This design was run with modified .lib files in place of the original ASAP7 PDK's. Gate delays, capacitances and power were changed (see the excerpt below), so these are not the results of the original ASAP7. The PDK's .lef, .gds and wire RC files are unchanged.

--- src/rtl/mult_div_unit.sv ---
// Iterative 32-bit multiply/divide unit with architectural HI/LO registers.
// Define MDU_FAST_MUL_EN for a single-cycle MULT/MULTU path; division stays iterative.
module mult_div_unit (
    input  logic        clk,
    input  logic        rst_n,
    input  logic        start,
    input  logic [1:0]  op,
    input  logic [31:0] src_a,
    input  logic [31:0] src_b,
    input  logic        mthi,
    input  logic        mtlo,
    output logic        busy,
    output logic        done,
    output logic [31:0] hi,
    output logic [31:0] lo
);

    typedef enum logic [1:0] {
        S_IDLE,
        S_RUN,
        S_FIX
    } state_t;

    state_t      state_q;
    state_t      state_d;
    logic [1:0]  op_q;
    logic [4:0]  cnt_q;
    logic [31:0] w_hi;
    logic [31:0] w_lo;
    logic [31:0] b_mag;
    logic        neg_q;
    logic        neg_r;
    logic        b_zero;
    logic [31:0] hi_q;
    logic [31:0] lo_q;
    logic        done_q;

    logic        a_neg;
    logic        b_neg;
    logic [31:0] a_abs;
    logic [31:0] b_abs;
    logic [32:0] mul_sum;
    logic [32:0] div_shift;
    logic [31:0] div_diff;
    logic        div_ge;
    logic [63:0] mag_prod;
    logic [63:0] prod_s;
    logic [31:0] res_hi;
    logic [31:0] res_lo;

    always_ff @(posedge clk or negedge rst_n) begin
        if (!rst_n) state_q <= S_IDLE;
        else        state_q <= state_d;
    end

    always_comb begin
        state_d = state_q;
        case (state_q)
            S_IDLE: begin
                if (start) begin
`ifdef MDU_FAST_MUL_EN
                    state_d = op[1] ? S_RUN : S_FIX;
`else
                    state_d = S_RUN;
`endif
                end
            end
            S_RUN:   if (cnt_q == 5'd31) state_d = S_FIX;
            S_FIX:   state_d = S_IDLE;
            default: state_d = S_IDLE;
        endcase
    end

    // Only MULT and DIV (op[0]==0) interpret operands as two's complement
    always_comb begin
        a_neg = ~op[0] & src_a[31];
        b_neg = ~op[0] & src_b[31];
        a_abs = a_neg ? (32'd0 - src_a) : src_a;
        b_abs = b_neg ? (32'd0 - src_b) : src_b;
    end

    // Multiply: w_hi accumulates, w_lo holds the multiplier and collects low product bits.
    // Divide: w_hi is the partial remainder, w_lo shifts the dividend out and the quotient in.
    always_comb begin
        mul_sum   = {1'b0, w_hi} + (w_lo[0] ? {1'b0, b_mag} : 33'd0);
        div_shift = {w_hi, w_lo[31]};
        div_ge    = div_shift >= {1'b0, b_mag};
        div_diff  = div_shift[31:0] - b_mag;
    end

    always_comb begin
`ifdef MDU_FAST_MUL_EN
        mag_prod = op_q[1] ? {w_hi, w_lo} : ({32'd0, w_lo} * {32'd0, b_mag});
`else
        mag_prod = {w_hi, w_lo};
`endif
        prod_s = neg_q ? (64'd0 - mag_prod) : mag_prod;
        if (op_q[1]) begin
            // Remainder negation also restores a negative dividend on divide-by-zero
            res_hi = neg_r ? (32'd0 - w_hi) : w_hi;
            res_lo = b_zero ? '1 : (neg_q ? (32'd0 - w_lo) : w_lo);
        end else begin
            res_hi = prod_s[63:32];
            res_lo = prod_s[31:0];
        end
    end

    always_ff @(posedge clk or negedge rst_n) begin
        if (!rst_n) begin
            op_q   <= '0;
            cnt_q  <= '0;
            w_hi   <= '0;
            w_lo   <= '0;
            b_mag  <= '0;
            neg_q  <= 1'b0;
            neg_r  <= 1'b0;
            b_zero <= 1'b0;
            hi_q   <= '0;
            lo_q   <= '0;
            done_q <= 1'b0;
        end else begin
            done_q <= 1'b0;
            case (state_q)
                S_IDLE: begin
                    if (start) begin
                        op_q   <= op;
                        cnt_q  <= '0;
                        neg_q  <= a_neg ^ b_neg;
                        neg_r  <= op[1] & a_neg;
                        b_zero <= (src_b == 32'd0);
                        w_hi   <= '0;
                        w_lo   <= a_abs;
                        b_mag  <= b_abs;
                    end else begin
                        if (mthi) hi_q <= src_a;
                        if (mtlo) lo_q <= src_a;
                    end
                end
                S_RUN: begin
                    cnt_q <= cnt_q + 5'd1;
                    if (op_q[1]) begin
                        w_hi <= div_ge ? div_diff : div_shift[31:0];
                        w_lo <= {w_lo[30:0], div_ge};
                    end else begin
                        w_hi <= mul_sum[32:1];
                        w_lo <= {mul_sum[0], w_lo[31:1]};
                    end
                end
                S_FIX: begin
                    hi_q   <= res_hi;
                    lo_q   <= res_lo;
                    done_q <= 1'b1;
                    cnt_q  <= '0;
                end
                default: ;
            endcase
        end
    end

    assign busy = (state_q != S_IDLE);
    assign done = done_q;
    assign hi   = hi_q;
    assign lo   = lo_q;

endmodule
--- config.mk ---
export PLATFORM = asap7
export DESIGN_NAME = mult_div_unit
export DESIGN_NICKNAME = d
export VERILOG_FILES = /design/src/rtl/mult_div_unit.sv
export SDC_FILE = /design/constraint.sdc
export NUM_CORES = 1
export LEC_CHECK = 0
export BC_NLDM_LIB_FILES = /design/modified/asap7sc7p5t_AO_RVT_FF_nldm_211120.lib /design/modified/asap7sc7p5t_INVBUF_RVT_FF_nldm_220122.lib /design/modified/asap7sc7p5t_OA_RVT_FF_nldm_211120.lib /design/modified/asap7sc7p5t_SIMPLE_RVT_FF_nldm_211120.lib /design/modified/asap7sc7p5t_SEQ_RVT_FF_nldm_220123.lib
export BUFFER_PORTS_ARGS = -buffer_cell BUFx4_ASAP7_75t_R
export CORE_AREA = 1 1 33.9 34.1
export CORNER = BC
export DETAILED_ROUTE_END_ITERATION = 7
export DIE_AREA = 0 0 34.9 35.1
export GPL_TIMING_DRIVEN = 1
export PLACE_DENSITY = 0.47
export SYNTH_ARGS = -nofsm -noshare
export SYNTH_HDL_FRONTEND = slang
export SYNTH_SLANG_ARGS = --single-unit
--- constraint.sdc ---
# times in ps, capacitances in fF
create_clock -name clk -period 530 [get_ports clk]
set_input_delay 53 -clock clk [delete_from_list [all_inputs] [get_ports clk]]
set_output_delay 53 -clock clk [all_outputs]
set_load 2 [all_outputs]
--- asap7_excerpts/config.mk ---
# Excerpt of asap7/config.mk
# The design's config.mk overrides what is set with ?=.
export DONT_USE_CELLS          = *x1p*_ASAP7* *xp*_ASAP7*
export DONT_USE_CELLS          += SDF* ICG*
export PLACE_DENSITY ?= 0.60
export MIN_ROUTING_LAYER       ?= M2
export MIN_CLK_ROUTING_LAYER   ?= M4
export MAX_ROUTING_LAYER       ?= M7
--- asap7_excerpts/tech.lef ---
# Excerpt of asap7/lef/asap7_tech_1x_201209.lef
LAYER M1
  TYPE ROUTING ;
  DIRECTION VERTICAL ;
  PITCH 0.036 ;
  WIDTH 0.018 ;
END M1
LAYER M2
  TYPE ROUTING ;
  DIRECTION HORIZONTAL ;
  WIDTH 0.018 ;
  PITCH 0.045 0.036 ;
END M2
LAYER M3
  TYPE ROUTING ;
  DIRECTION VERTICAL ;
  PITCH 0.036 ;
  WIDTH 0.018 ;
END M3
LAYER M4
  TYPE ROUTING ;
  DIRECTION HORIZONTAL ;
  PITCH 0.048 ;
  WIDTH 0.024 ;
END M4
LAYER M5
  TYPE ROUTING ;
  DIRECTION VERTICAL ;
  PITCH 0.048 ;
  WIDTH 0.024 ;
END M5
LAYER M6
  TYPE ROUTING ;
  DIRECTION HORIZONTAL ;
  PITCH 0.064 ;
  WIDTH 0.032 ;
END M6
LAYER M7
  TYPE ROUTING ;
  DIRECTION VERTICAL ;
  PITCH 0.064 ;
  WIDTH 0.032 ;
  TYPE ROUTING ;
  DIRECTION VERTICAL ;
END M7
# Excerpt of asap7/lef/asap7sc7p5t_28_R_1x_220121a.lef
SITE asap7sc7p5t
  CLASS CORE ;
  SIZE 0.054 BY 0.270 ;
END asap7sc7p5t
--- asap7_excerpts/setRC.tcl ---
# Excerpt of asap7/setRC.tcl
# Resistance in kohm and capacitance in fF, per um of wire. Final timing uses extracted values instead.
set_layer_rc -layer M2 -resistance 4.62311E-02 -capacitance 1.84542E-01
set_layer_rc -layer M3 -resistance 3.63251E-02 -capacitance 1.53955E-01
set_layer_rc -layer M4 -resistance 2.03083E-02 -capacitance 1.89434E-01
set_layer_rc -layer M5 -resistance 1.93005E-02 -capacitance 1.71593E-01
set_layer_rc -layer M6 -resistance 1.18619E-02 -capacitance 1.76146E-01
set_layer_rc -layer M7 -resistance 1.25311E-02 -capacitance 1.47030E-01
set_wire_rc -signal -resistance 3.23151E-02 -capacitance 1.73323E-01
set_wire_rc -clock -resistance 5.13971E-02 -capacitance 1.44549E-01
--- asap7_excerpts/modified/cells.lib ---
/* modified .lib: these are not the original PDK's values */
/* An excerpt, not the whole library; the values are the modified ones that the flow read. Cells:
   for some kinds of gate, the type with the most total area after synthesis of run 1. It also
   covers part of the worst setup path after layout of run 1. Delay tables are given for some arcs
   of that path, cut to the rows and columns near its slews and loads. Of an arc's conditions, only
   those that set its delay on the path are kept. The other tables are samples, cut to their first
   index points. All files have the units and conditions of the first. Everything else is left out.
   */
/* /design/modified/asap7sc7p5t_AO_RVT_FF_nldm_211120.lib (modified) */
library (asap7sc7p5t_AO_RVT_FF_nldm_211120) {
  delay_model : table_lookup;
  capacitive_load_unit (1,ff);
  leakage_power_unit : "1pW";
  time_unit : "1ps";
  voltage_unit : "1V";
  input_threshold_pct_fall : 50;
  input_threshold_pct_rise : 50;
  nom_voltage : 0.77;
  output_threshold_pct_fall : 50;
  output_threshold_pct_rise : 50;
  slew_lower_threshold_pct_fall : 10;
  slew_lower_threshold_pct_rise : 10;
  slew_upper_threshold_pct_fall : 90;
  slew_upper_threshold_pct_rise : 90;
  lu_table_template (delay_template_7x7_x1) {
    variable_1 : input_net_transition;
    variable_2 : total_output_net_capacitance;
  }
  power_lut_template (power_template_7x7_x1) {
    variable_1 : input_transition_time;
    variable_2 : total_output_net_capacitance;
  }
  cell (AO21x1_ASAP7_75t_R) {
    area : 0.08748;
    leakage_power () {
      value : 100.879;
    }
    pin (Y) {
      direction : output;
      function : "(A1 * A2) + (B)";
      timing () {
        related_pin : "A2";
        timing_sense : positive_unate;
        timing_type : combinational;
        cell_fall (delay_template_7x7_x1) {
          index_1 ("5, 10, 20");
          index_2 ("0.72, 1.44, 2.88");
          values ( \
            "15.4134, 17.8879, 22.1904", \
            "16.9801, 19.4451, 23.734", \
            "19.9396, 22.4392, 26.7647" \
          );
        }
      }
      internal_power () {
        related_pin : "B";
        when : "(!A1 * !A2)";
        rise_power (power_template_7x7_x1) {
          index_1 ("5, 10, 20");
          index_2 ("0.72, 1.44, 2.88");
          values ( \
            "0.149476, 0.156508, 0.162606", \
            "0.142298, 0.148085, 0.154397", \
            "0.138096, 0.143341, 0.150007" \
          );
        }
      }
    }
    pin (A1) {
      direction : input;
      capacitance : 0.79981;
      rise_capacitance : 0.79981;
      fall_capacitance : 0.78896;
    }
    pin (A2) {
      direction : input;
      capacitance : 0.818083;
      rise_capacitance : 0.818083;
      fall_capacitance : 0.817861;
    }
    pin (B) {
      direction : input;
      capacitance : 0.818457;
      rise_capacitance : 0.808595;
      fall_capacitance : 0.818457;
    }
  }
}
/* /design/modified/asap7sc7p5t_INVBUF_RVT_FF_nldm_220122.lib (modified) */
library (asap7sc7p5t_INVBUF_RVT_FF_nldm_211120) {
  lu_table_template (delay_template_7x7_x1) {
    variable_1 : input_net_transition;
    variable_2 : total_output_net_capacitance;
  }
  cell (BUFx2_ASAP7_75t_R) {
    area : 0.0729;
    leakage_power () {
      value : 171.348;
    }
    pin (Y) {
      direction : output;
      function : "A";
    }
    pin (A) {
      direction : input;
      capacitance : 0.657828;
      rise_capacitance : 0.657828;
      fall_capacitance : 0.657445;
    }
  }
  cell (BUFx6f_ASAP7_75t_R) {
    area : 0.1458;
    pin (Y) {
      direction : output;
      function : "A";
      timing () {
        related_pin : "A";
        timing_sense : positive_unate;
        timing_type : combinational;
        cell_fall (delay_template_7x7_x1) {
          index_1 ("80, 160");
          index_2 ("5.76, 11.52, 23.04");
          values ( \
            "30.38, 33.5825, 38.9661", \
            "39.7137, 43.1638, 48.776" \
          );
        }
      }
    }
    pin (A) {
      direction : input;
      capacitance : 1.5198;
      rise_capacitance : 1.5198;
      fall_capacitance : 1.51577;
    }
  }
  cell (INVx1_ASAP7_75t_R) {
    area : 0.04374;
    leakage_power () {
      value : 43.7057;
    }
    pin (Y) {
      direction : output;
      function : "!A";
      timing () {
        related_pin : "A";
        timing_sense : negative_unate;
        timing_type : combinational;
        cell_fall (delay_template_7x7_x1) {
          index_1 ("40, 80");
          index_2 ("5.76, 11.52");
          values ( \
            "27.7949, 41.725", \
            "36.3394, 54.0957" \
          );
        }
      }
    }
    pin (A) {
      direction : input;
      capacitance : 0.793111;
      rise_capacitance : 0.793066;
      fall_capacitance : 0.793111;
    }
  }
}
/* /design/modified/asap7sc7p5t_OA_RVT_FF_nldm_211120.lib (modified) */
library (asap7sc7p5t_OA_RVT_FF_nldm_211120) {
  lu_table_template (delay_template_7x7_x1) {
    variable_1 : input_net_transition;
    variable_2 : total_output_net_capacitance;
  }
  cell (OA211x2_ASAP7_75t_R) {
    area : 0.11664;
    pin (Y) {
      direction : output;
      function : "(A1 * B * C) + (A2 * B * C)";
      timing () {
        related_pin : "B";
        timing_sense : positive_unate;
        timing_type : combinational;
        when : "(A1 * A2 * C)";
        cell_fall (delay_template_7x7_x1) {
          index_1 ("40, 80");
          index_2 ("1.44, 2.88");
          values ( \
            "26.442, 28.4637", \
            "34.565, 36.7427" \
          );
        }
      }
    }
    pin (A1) {
      direction : input;
      capacitance : 0.487049;
      rise_capacitance : 0.482975;
      fall_capacitance : 0.487049;
    }
    pin (A2) {
      direction : input;
      capacitance : 0.513377;
      rise_capacitance : 0.51306;
      fall_capacitance : 0.513377;
    }
    pin (B) {
      direction : input;
      capacitance : 0.393315;
      rise_capacitance : 0.393315;
      fall_capacitance : 0.387262;
    }
    pin (C) {
      direction : input;
      capacitance : 0.402535;
      rise_capacitance : 0.402535;
      fall_capacitance : 0.395228;
    }
  }
  cell (OA21x2_ASAP7_75t_R) {
    area : 0.10206;
    leakage_power () {
      value : 150.359;
    }
    pin (Y) {
      direction : output;
      function : "(A1 * B) + (A2 * B)";
    }
    pin (A1) {
      direction : input;
      capacitance : 0.556521;
      rise_capacitance : 0.549108;
      fall_capacitance : 0.556521;
    }
    pin (A2) {
      direction : input;
      capacitance : 0.583641;
      rise_capacitance : 0.583641;
      fall_capacitance : 0.583579;
    }
    pin (B) {
      direction : input;
      capacitance : 0.572689;
      rise_capacitance : 0.572689;
      fall_capacitance : 0.566327;
    }
  }
}
/* /design/modified/asap7sc7p5t_SIMPLE_RVT_FF_nldm_211120.lib (modified) */
library (asap7sc7p5t_SIMPLE_RVT_FF_nldm_250407) {
  lu_table_template (delay_template_7x7) {
    variable_1 : input_net_transition;
    variable_2 : total_output_net_capacitance;
  }
  power_lut_template (power_template_7x7) {
    variable_1 : input_transition_time;
    variable_2 : total_output_net_capacitance;
  }
  cell (AND2x2_ASAP7_75t_R) {
    area : 0.08748;
    cell_leakage_power : 116.065;
    leakage_power () {
      value : 116.065;
    }
    pin (Y) {
      direction : output;
      function : "(A * B)";
      timing () {
        related_pin : "A";
        timing_sense : positive_unate;
        timing_type : combinational;
        cell_fall (delay_template_7x7) {
          index_1 ("20, 40");
          index_2 ("1.44, 2.88");
          values ( \
            "14.4655, 16.1134", \
            "18.3096, 20.0302" \
          );
        }
      }
    }
    pin (A) {
      direction : input;
      capacitance : 0.588148;
      rise_capacitance : 0.588148;
      fall_capacitance : 0.576405;
    }
    pin (B) {
      direction : input;
      capacitance : 0.600091;
      rise_capacitance : 0.599185;
      fall_capacitance : 0.600091;
    }
  }
  cell (MAJx2_ASAP7_75t_R) {
    area : 0.13122;
    cell_leakage_power : 266.09;
    leakage_power () {
      value : 266.09;
    }
    pin (Y) {
      direction : output;
      function : "(A * B) + (A * C) + (B * C)";
      timing () {
        related_pin : "A";
        timing_sense : positive_unate;
        timing_type : combinational;
        cell_rise (delay_template_7x7) {
          index_1 ("5, 10");
          index_2 ("1.44, 2.88");
          values ( \
            "18.9228, 21.8504", \
            "20.5674, 23.4904" \
          );
        }
      }
    }
    pin (A) {
      direction : input;
      capacitance : 0.752501;
      rise_capacitance : 0.752501;
      fall_capacitance : 0.752153;
    }
    pin (B) {
      direction : input;
      capacitance : 1.4258;
      rise_capacitance : 1.4132;
      fall_capacitance : 1.4258;
    }
    pin (C) {
      direction : input;
      capacitance : 1.22785;
      rise_capacitance : 1.22494;
      fall_capacitance : 1.22785;
    }
  }
  cell (NAND2x1_ASAP7_75t_R) {
    area : 0.08748;
    cell_leakage_power : 97.8506;
    leakage_power () {
      value : 97.8506;
    }
    pin (Y) {
      direction : output;
      function : "(!A) + (!B)";
      timing () {
        related_pin : "A";
        timing_sense : negative_unate;
        timing_type : combinational;
        cell_rise (delay_template_7x7) {
          index_1 ("5, 10");
          index_2 ("0.72, 1.44");
          values ( \
            "9.22838, 11.6111", \
            "11.1788, 13.5758" \
          );
        }
      }
    }
    pin (A) {
      direction : input;
      capacitance : 1.04661;
      rise_capacitance : 1.04661;
      fall_capacitance : 1.01395;
    }
    pin (B) {
      direction : input;
      capacitance : 1.04813;
      rise_capacitance : 1.04657;
      fall_capacitance : 1.04813;
    }
  }
  cell (NOR2x1_ASAP7_75t_R) {
    area : 0.08748;
    cell_leakage_power : 93.122;
    leakage_power () {
      value : 93.122;
    }
    pin (Y) {
      direction : output;
      function : "(!A * !B)";
      timing () {
        related_pin : "A";
        timing_sense : negative_unate;
        timing_type : combinational;
        cell_rise (delay_template_7x7) {
          index_1 ("5, 10");
          index_2 ("0.72, 1.44, 2.88");
          values ( \
            "5.83477, 7.45926, 10.6366", \
            "6.88282, 8.55916, 11.7524" \
          );
        }
      }
    }
    pin (A) {
      direction : input;
      capacitance : 0.969602;
      rise_capacitance : 0.936948;
      fall_capacitance : 0.969602;
    }
    pin (B) {
      direction : input;
      capacitance : 0.982729;
      rise_capacitance : 0.982729;
      fall_capacitance : 0.980985;
    }
  }
  cell (OR2x2_ASAP7_75t_R) {
    area : 0.08748;
    cell_leakage_power : 252.046;
    leakage_power () {
      value : 252.046;
    }
    pin (Y) {
      direction : output;
      function : "(A) + (B)";
      timing () {
        related_pin : "B";
        timing_sense : positive_unate;
        timing_type : combinational;
        cell_fall (delay_template_7x7) {
          index_1 ("5, 10");
          index_2 ("1.44, 2.88");
          values ( \
            "14.1158, 16.2449", \
            "15.4127, 17.5456" \
          );
        }
      }
    }
    pin (A) {
      direction : input;
      capacitance : 0.533931;
      rise_capacitance : 0.522205;
      fall_capacitance : 0.533931;
    }
    pin (B) {
      direction : input;
      capacitance : 0.531999;
      rise_capacitance : 0.531999;
      fall_capacitance : 0.531468;
    }
  }
  cell (TIEHIx1_ASAP7_75t_R) {
    area : 0.04374;
    cell_leakage_power : 1.61726;
    leakage_power () {
      value : 1.61726;
    }
    pin (H) {
      direction : output;
      function : "1";
    }
  }
  cell (XNOR2x2_ASAP7_75t_R) {
    area : 0.16038;
    cell_leakage_power : 276.313;
    leakage_power () {
      value : 276.313;
    }
    pin (Y) {
      direction : output;
      function : "(A * B) + (!A * !B)";
      timing () {
        related_pin : "B";
        timing_sense : positive_unate;
        timing_type : combinational;
        when : "A";
        cell_fall (delay_template_7x7) {
          index_1 ("5, 10, 20");
          index_2 ("1.44, 2.88");
          values ( \
            "17.4423, 19.8644", \
            "18.4481, 20.8677", \
            "20.4567, 22.8631" \
          );
        }
      }
      internal_power () {
        related_pin : "B";
        rise_power (power_template_7x7) {
          index_1 ("5, 10, 20");
          index_2 ("1.44, 2.88, 5.76");
          values ( \
            "1.6272, 1.65288, 1.67467", \
            "1.61166, 1.6358, 1.65892", \
            "1.60223, 1.62686, 1.6502" \
          );
        }
      }
    }
    pin (A) {
      direction : input;
      capacitance : 0.974016;
      rise_capacitance : 0.968247;
      fall_capacitance : 0.974016;
    }
    pin (B) {
      direction : input;
      capacitance : 0.912906;
      rise_capacitance : 0.912906;
      fall_capacitance : 0.826395;
    }
  }
}
/* /design/modified/asap7sc7p5t_SEQ_RVT_FF_nldm_220123.lib (modified) */
library (asap7sc7p5t_SEQ_RVT_FF_nldm_220123) {
  lu_table_template (delay_template_7x7) {
    variable_1 : input_net_transition;
    variable_2 : total_output_net_capacitance;
  }
  power_lut_template (passive_power_template_7x1) {
    variable_1 : input_transition_time;
  }
  cell (DFFASRHQNx1_ASAP7_75t_R) {
    area : 0.37908;
    leakage_power () {
      value : 242.152;
    }
    pin (QN) {
      direction : output;
      function : "IQN";
      timing () {
        related_pin : "CLK";
        timing_sense : non_unate;
        timing_type : rising_edge;
        cell_rise (delay_template_7x7) {
          index_1 ("10, 20");
          index_2 ("5.76, 11.52, 23.04, 46.08");
          values ( \
            "51.1834, 65.8684, 93.207, 147.242", \
            "53.5959, 68.2754, 95.6145, 149.662" \
          );
        }
      }
    }
    pin (CLK) {
      direction : input;
      capacitance : 0.518247;
      rise_capacitance : 0.518247;
      fall_capacitance : 0.518047;
      internal_power () {
        when : "(!D * !RESETN * !SETN * !QN)";
        rise_power (passive_power_template_7x1) {
          index_1 ("5, 10, 20");
          values ( \
            "0.331155, 0.326363, 0.321722" \
          );
        }
      }
    }
    pin (D) {
      direction : input;
      capacitance : 0.642132;
      rise_capacitance : 0.642132;
      fall_capacitance : 0.639126;
    }
    pin (RESETN) {
      direction : input;
      capacitance : 0.826996;
      rise_capacitance : 0.826996;
      fall_capacitance : 0.824312;
    }
    pin (SETN) {
      direction : input;
      capacitance : 1.19939;
      rise_capacitance : 1.19697;
      fall_capacitance : 1.19939;
    }
    ff (IQN,IQNN) {
      clear : "!SETN";
      clocked_on : "CLK";
      next_state : "!D";
      preset : "!RESETN";
    }
  }
}
# results with the modified .lib
The excerpt's cells in the synthesized netlist of run 1
- cells by type (cell type ; count ; area (µm²)):
    DFFASRHQNx1 ; 172 ; 65.202
    XNOR2x2 ; 178 ; 28.548
    AO21x1 ; 249 ; 21.783
    OA21x2 ; 159 ; 16.228
    AND2x2 ; 158 ; 13.822
    BUFx2 ; 141 ; 10.279
    OA211x2 ; 83 ; 9.681
    NAND2x1 ; 104 ; 9.098
    NOR2x1 ; 97 ; 8.486
    INVx1 ; 162 ; 7.086
    OR2x2 ; 72 ; 6.299
    MAJx2 ; 34 ; 4.461
    BUFx6f ; 5 ; 0.729
    TIEHIx1 ; 1 ; 0.044
    other types (34) ; 531 ; 65.683
    total ; 2146 ; 267.426

Worst setup path after layout of run 1, arc by arc
With extracted wires. A load is pins plus wire; the timer also models wire resistance, so a delay can differ from the table's value at that load.
- path kind: reg2reg
- launch clock arrival: 97.3 ps
- arcs (cell type ; timing arc ; edges ; wire delay to the input (ps) ; slew at the input (ps) ; fanout ; output load (fF) ; cell delay (ps)):
    DFFASRHQNx1 ; CLK -> QN ; rise -> rise ; 0.0 ; 14.5 ; 11 ; 11.92 ; 67.2
    INVx1 ; A -> Y ; rise -> fall ; 0.8 ; 72.3 ; 8 ; 6.80 ; 37.5
    OA211x2 ; B -> Y ; fall -> fall ; 0.5 ; 50.6 ; 1 ; 0.59 ; 27.4
    OR2x2 ; B -> Y ; fall -> fall ; 0.0 ; 7.3 ; 1 ; 1.12 ; 14.2
    AO21x1 ; A2 -> Y ; fall -> fall ; 0.1 ; 6.2 ; 2 ; 2.21 ; 20.4
    AO221x1 ; B1 -> Y ; fall -> fall ; 0.3 ; 16.8 ; 3 ; 3.86 ; 35.6
    AND2x2 ; B -> Y ; fall -> fall ; 0.2 ; 28.2 ; 3 ; 3.27 ; 17.1
    OR3x1 ; A -> Y ; fall -> fall ; 0.3 ; 9.1 ; 14 ; 18.41 ; 52.5
    BUFx6f ; A -> Y ; fall -> fall ; 5.7 ; 89.7 ; 23 ; 23.02 ; 38.1
    AND2x2 ; A -> Y ; fall -> fall ; 3.4 ; 30.3 ; 1 ; 0.91 ; 15.8
    XNOR2x2 ; B -> Y ; fall -> fall ; 0.1 ; 4.8 ; 1 ; 0.87 ; 16.4
    AO222x2 ; B2 -> Y ; fall -> fall ; 0.1 ; 7.8 ; 1 ; 0.83 ; 33.9
- arrival: 485.1 ps
- data required time: 585.8 ps
- slack: 100.7 ps

# results with the modified .lib
==> run_results.csv, run 1 <==
group,metric,value,unit
outcome,status,"complete, no violations",
timing,rsz0062_at_grt,"no",
logic_synthesis,yosysSeqAreaShare,0.244,
floorplanning,initial_core_util,0.247,
cells_and_area,areaGrowthSynthToFinish,11.8,%
global_routing,grt_start_max_net_pins,71,
route,drc,0,
cells_and_area,finalNonFillerCells,2704,
floorplanning,die-area,0.00122,mm2
clock_network,htreeDepth,4,
critical_path,worstReg2RegStart,"w_hi[16]",
critical_path,reg2reg_depth,11,
timing,period_share,0.810,
route,drt-wirelength-per-cell,3.14,um
floorplanning,ios,137,
route,first_iter_violations,535,
critical_path,critical_path_class,"reg -> reg",
power,ir_worst_vdd,6.01,mV
route,antenna_left,0,
clock_network,clock-root-buffer,"BUFx8",
route,vias_per_cell,8.09,
cells_and_area,most-common-layout-cells,"248 x AO21x1, 178 x XNOR2x2, 172 x DFFASRHQNx1, 172 x TIEHIx1, 161 x INVx1",
critical_path,arrival,485,ps
timing,finClkSkew,39.7,ps
placed_design,dp_hpwl,6440,um
cells_and_area,num-nets-final,2458,
clock_network,ctsLongestPathBuffers,2,
clock_network,insertion_delay,99,ps
logic_synthesis,synth.avg_cell_area,0.125,um2
logic_synthesis,ys_warn_count,1,
cells_and_area,final_common_cell,"AO21x1",
placed_design,portBuffers,136,
timing,final_max_slew_viol_count,0,
critical_path,crit_fanout,23,
logic_synthesis,synth_flop_cell,"DFFASRHQNx1",
timing,max_freq,2330,MHz
route,num_vias,21900,
critical_path,endpoint_kind,"flip-flop",
clock_network,path_clk_slew,14,ps
min_path,hold_path.class,"in -> reg",
timing,setup_viol,0,
placed_design,gp_congestion,0.598,
timing,max_slew.worst_pin.slew,224,ps
timing,relSlewSlack,0.299,
critical_path,reg2reg_slack,101,ps
global_routing,grt.total_usage,0.0806,
timing,hold_viol,0,
clock_network,cts-buffers-inserted,17,
route,dr.pass1.iters,4,
floorplanning,placementRows,122,
placed_design,dp.cells,2611,
floorplanning,core_area,0.00108,mm2
clock_network,cts_resized,0,
logic_synthesis,netlist_instances,2146,
timing,tns,0,ps
critical_path,startpoint,"w_hi[16]",
critical_path,r2r_end,"w_hi[3]",
critical_path,startpoint_type,"flip-flop",
cells_and_area,drive_gt1_frac,0.447,
logic_synthesis,ys_async_sr_fraction,1.00,
critical_path,crit_path_end,"w_hi[3]",
clock_network,tritoncts,"done",
global_routing,gr-total-overflow,0,
logic_synthesis,synth-seq-cells,172,
run,max_cap_violations,0,
power,p_leak,289,nW
timing,fin_crit,429,ps
critical_path,worstPathRequired,586,ps
global_routing,grt_pass1_vias,18200,
global_routing,grt_pass1_wl,12000,um
logic_synthesis,synth.cell_area,267,um2
clock_network,clock-sinks,172,
power,power.density,26900,mW/mm2
floorplanning,dieHeight,35.1,um
route,totalWireLength,8480,um
cells_and_area,diodes,0,
floorplanning,die_w,34.9,um
logic_synthesis,ys_types,48,
## registers in the layout, summed over array words and instances (netlist names), 2 cells and up
register  count
b_mag        32
hi           32
lo           32
w_hi         32
w_lo         32
cnt_q         5
state_q       2
## report_power, final
part | switching [mW] | internal [mW]
logic | 2.34 | 3.60
registers | 0.515 | 0.878
clock network | 0.269 | 0.428
total | 3.13 | 4.91
## layout make-up
cell class | instances | area [um2]
inverter | 170 | 7.61
clock inverter | 13 | 2.35
fill | 4926 | 782
sequential | 172 | 65.2
multi-input combinational | 1638 | 182
clock buffer | 19 | 5.55
tie | 172 | 7.52
tap | 306 | 8.92
timing repair buffer | 214 | 20.1
## synthesized netlist by cell type (all sizes together), types with 19 or more instances
cell type,instances,area (um2)
OA211,83,9.68
AND5,21,2.62
XNOR2,183,29.4
NOR2,98,8.63
OA22,24,3.50
OR4,19,1.94
AO32,34,3.97
BUF,165,12.9
NAND2,104,9.10
AOI21,39,4.55
AND4,36,3.67
XOR2,73,11.7
AO221,27,3.94
AND2,160,14.1
AND3,74,6.47
INV,170,7.60
MAJ,34,4.46
OR2,72,6.30
OR3,56,4.90
DFFASRHQN,172,65.2
OAI21,19,2.22
AO21,252,22.1
OA21,159,16.2
## critical path: stages, from the launching register on
cell and delay (ps):
DFFASRHQNx1 67, INVx1 38, OA211x2 27, OR2x2 14
AO21x1 20, AO221x1 36, AND2x2 17, OR3x1 52
BUFx6f 38, AND2x2 16, XNOR2x2 16, AO222x2 34
## timing repair
| action | CTS | global route |
|---|---|---|
| hold buffers | 8 | 53 |
| setup buffers | 0 | 0 |
| endpoints found under the hold margin | 8 | 35 |
## metal layers
metal  wire (um)  part of all wire  up-vias  global-route usage
M5           145             0.017        2              0.0138
M2          3650              0.43    12600               0.202
M6             4           0.00047        0                   0
M3          3940              0.46     1412               0.154
M4           733             0.086      102              0.0227
M7             0                 0        -                   0
M1             -                 -     7773                   -
## worst min-delay path by stage
stage	from	to	slack [ps]	depth (start not counted)
global route	src_a[22]	lo[22]	0.8	3
global placement	cnt_q[4]	cnt_q[4]	35	1
detailed placement	cnt_q[4]	cnt_q[4]	36	1
finish	src_a[25]	hi[25]	6	4
CTS	src_b[27]	b_mag[27]	0.3	3
floorplan	b_zero	b_zero	33	1
## metrics by stage
stage	util	worst slack, ps	instance area, um2	power (mW)	hold WS, ps
6_report	0.276	101	299	8.03	6.05
2_1_floorplan	-	101	275	6.59	33.0
5_1_grt	0.276	92.1	299	8.26	0.762
3_5_place_dp	0.265	141	287	7.28	36.2
4_1_cts	0.273	133	295	7.97	0.310
3_3_place_gp	0.265	143	287	7.27	35.1
## cells by family (layout without fill, tap and decap cells)
group	count (synthesis)	after routing	share of synthesized area
buffers and inverters	335	416	0.0765
flip-flops	172	172	0.244
AND/OR/NAND/NOR	649	649	0.221
AO/OA/AOI/OAI	697	697	0.287
adder cells (fa/ha/maj)	36	36	0.0182
XOR/XNOR	256	256	0.154
other	1	172	0.000164
No activity file was read; power rests on OpenSTA's default activity.
==> inputs of run 2 (changes only) <==
Settings changed: ABC_AREA set to 1, CORE_AREA 1 1 33.9 34.1 to 1 1 36.1 36.3, DIE_AREA 0 0 34.9 35.1 to 0 0 37.1 37.3.
Clock period 530 ps to 400 ps, I/O delays scaled along.
# results with the modified .lib
==> run_results.csv, run 2 <==
group,metric,value,unit
timing,max_slew.worst_pin.slew,169,ps
clock_network,clock-sinks,172,
clock_network,cts-buffers-inserted,17,
logic_synthesis,ys_async_sr_fraction,1.00,
logic_synthesis,synth-seq-cells,172,
floorplanning,dieHeight,37.3,um
cells_and_area,most-common-layout-cells,"440 x OAI21x1, 412 x INVx1, 374 x NOR2x1",
timing,fin_crit,334,ps
global_routing,grt.total_usage,0.0850,
floorplanning,placementRows,130,
timing,final_max_slew_viol_count,0,
timing,tns,0,ps
logic_synthesis,synth_comb_area_leader,"compound AO/OA/AOI/OAI gates",
timing,timing.hold.ws,7.00,ps
route,dr.pass1.iters,4,
min_path,hold_path.class,"in -> async",
critical_path,worstPathRequired,455,ps
power,ir_worst_vdd,7.24,mV
route,first_iter_violations,353,
logic_synthesis,netlist_instances,2769,
route,drc,0,
clock_network,cts_resized,0,
cells_and_area,final_common_cell,"OAI21x1",
logic_synthesis,synth_top_area_frac,0.213,
power,p_leak,300,nW
critical_path,critical_path_class,"reg -> reg",
global_routing,grt_pass1_vias,21600,
placed_design,dp_hpwl,8040,um
placed_design,portBuffers,136,
timing,finClkSkew,7.74,ps
logic_synthesis,yosysTopAreaCell,"DFFASRHQNx1",
floorplanning,die_w,37.1,um
clock_network,tritoncts,"done",
logic_synthesis,synth-simple-area-share,0.305,
logic_synthesis,synth_most_common_cell,"OAI21x1",
logic_synthesis,synthXorXnorAreaFrac,0.0646,
cells_and_area,areaGrowthSynthToFinish,11.4,%
route,drt-wirelength-per-cell,2.92,um
logic_synthesis,synth.avg_cell_area,0.110,um2
logic_synthesis,synth_commonest_cells,"440 x OAI21x1, 414 x INVx1, 375 x NOR2x1",
route,antenna_left,0,
critical_path,endpoint_kind,"flip-flop",
placed_design,dp.cells,3311,
clock_network,cts_setup_buffers,0,
global_routing,grt_start_max_net_pins,70,
global_routing,grt_pass1_wl,14100,um
clock_network,htreeDepth,4,
global_routing,gr-total-overflow,0,
timing,relSlewSlack,0.471,
timing,max_freq,3000,MHz
timing,hold_viol,0,
cells_and_area,num-nets-final,3128,
power,power.density,30300,mW/mm2
cells_and_area,drive_gt1_frac,0.290,
logic_synthesis,ys_warn_count,1,
logic_synthesis,yosysSeqAreaShare,0.213,
critical_path,startpoint_type,"flip-flop",
route,totalWireLength,9910,um
floorplanning,ios,137,
floorplanning,die-area,0.00138,mm2
clock_network,path_clk_slew,15,ps
power,power.total,10.3,mW
timing,period_share,0.835,
route,vias_per_cell,7.32,
timing,rsz0062_at_grt,"no",
floorplanning,initial_core_util,0.249,
critical_path,crit_fanout,30,
logic_synthesis,synth-compound-area-share,0.318,
logic_synthesis,synth_flop_cell,"DFFASRHQNx1",
route,num_vias,24900,
clock_network,cts-hold-fix-buffers,51,
logic_synthesis,synth.cell_area,306,um2
clock_network,clock-root-buffer,"BUFx8",
logic_synthesis,synth_fa_ha_area_frac,0.00262,
timing,setup_viol,0,
run,max_cap_violations,0,
critical_path,arrival,389,ps
cells_and_area,finalNonFillerCells,3394,
outcome,status,"complete, no violations",
cells_and_area,diodes,0,
cells_and_area,fill_cells,6129,
placed_design,gp_congestion,0.597,
floorplanning,core_area,0.00123,mm2
clock_network,ctsLongestPathBuffers,2,
clock_network,insertion_delay,73,ps
logic_synthesis,ys_types,43,
logic_synthesis,yosys-top-cells-area,"DFFASRHQNx1 21%, OAI21x1 17%, NOR2x1 11%",
run 2: cell families after synthesis:
kind of cell	after synthesis
AND/OR/NAND/NOR	1037
AO/OA/AOI/OAI	880
buffers and inverters	551
flip-flops	172
XOR/XNOR	123
adder cells (fa/ha/maj)	5
other	1
run 2: final cells by class:
type / count / area (um2) / area share
Inverter: 425 / 18.9 / 0.0553
Sequential cell: 172 / 65.2 / 0.191
Clock buffer: 18 / 5.38 / 0.0158
Timing Repair Buffer: 222 / 21.1 / 0.0620
Multi-Input combinational cell: 2045 / 211 / 0.619
Tie cell: 172 / 7.52 / 0.0221
Tap cell: 326 / 9.51 / 0.0279
Clock inverter: 14 / 2.20 / 0.00646
run 2: metal layers:
metal	GRT usage	routed length, um	part of all wire	up-vias
M1	-	-	-	9330
M2	0.223	4570	0.46	14300
M3	0.165	4620	0.47	1156
M4	0.0161	629	0.063	87
M5	0.00909	92	0.0093	0
M6	0	0	0	0
M7	0	0	0	-
run 2: final timing paths:
path	start	endpoint	depth (start not counted)	slack (ps)
min in group clk	src_b[6]	b_mag[6]	3	7
max in group asynchronous	rst_n	b_mag[25]	4	315
worst min-delay path	rst_n	w_lo[26]	3	7
worst max register to register	w_hi[13]	w_hi[30]	14	66
worst min register to register	lo[17]	lo[17]	1	33
worst max-delay path	w_hi[13]	w_hi[30]	14	66
run 2: per-stage QoR:
| step | setup slack, ps | cell area (um2) | util |
|---|---|---|---|
| global placement | 79.5 | 329 | 0.268 |
| CTS | 72.2 | 341 | 0.277 |
| finish | 66.1 | 341 | 0.277 |
| floorplan | 135 | 313 | - |
| detailed placement | 77.6 | 329 | 0.268 |
| global route | 56.1 | 341 | 0.277 |
run 2: worst max-delay path, cell delays in order (launching register included):
cell and delay, ps:
DFFASRHQNx1 71, XNOR2x2 33, OAI21x1 10, NOR2x1 15, NAND2x1 11, NOR2x1 8
AND2x4 11, OAI21x1 6, INVx2 22, NOR2x2 44, INVx3 40, OAI21x1 9
NOR2x1 9, NOR2x1 7, OAI21x1 6
run 2: report_power, final:
part	leakage [nW]	switching, mW	internal, mW	total [mW]
Sequential	25.9	0.604	1.14	1.75
Combinational	262	3.86	3.83	7.68
Clock	12.1	0.357	0.530	0.887
Total	300	4.82	5.50	10.3
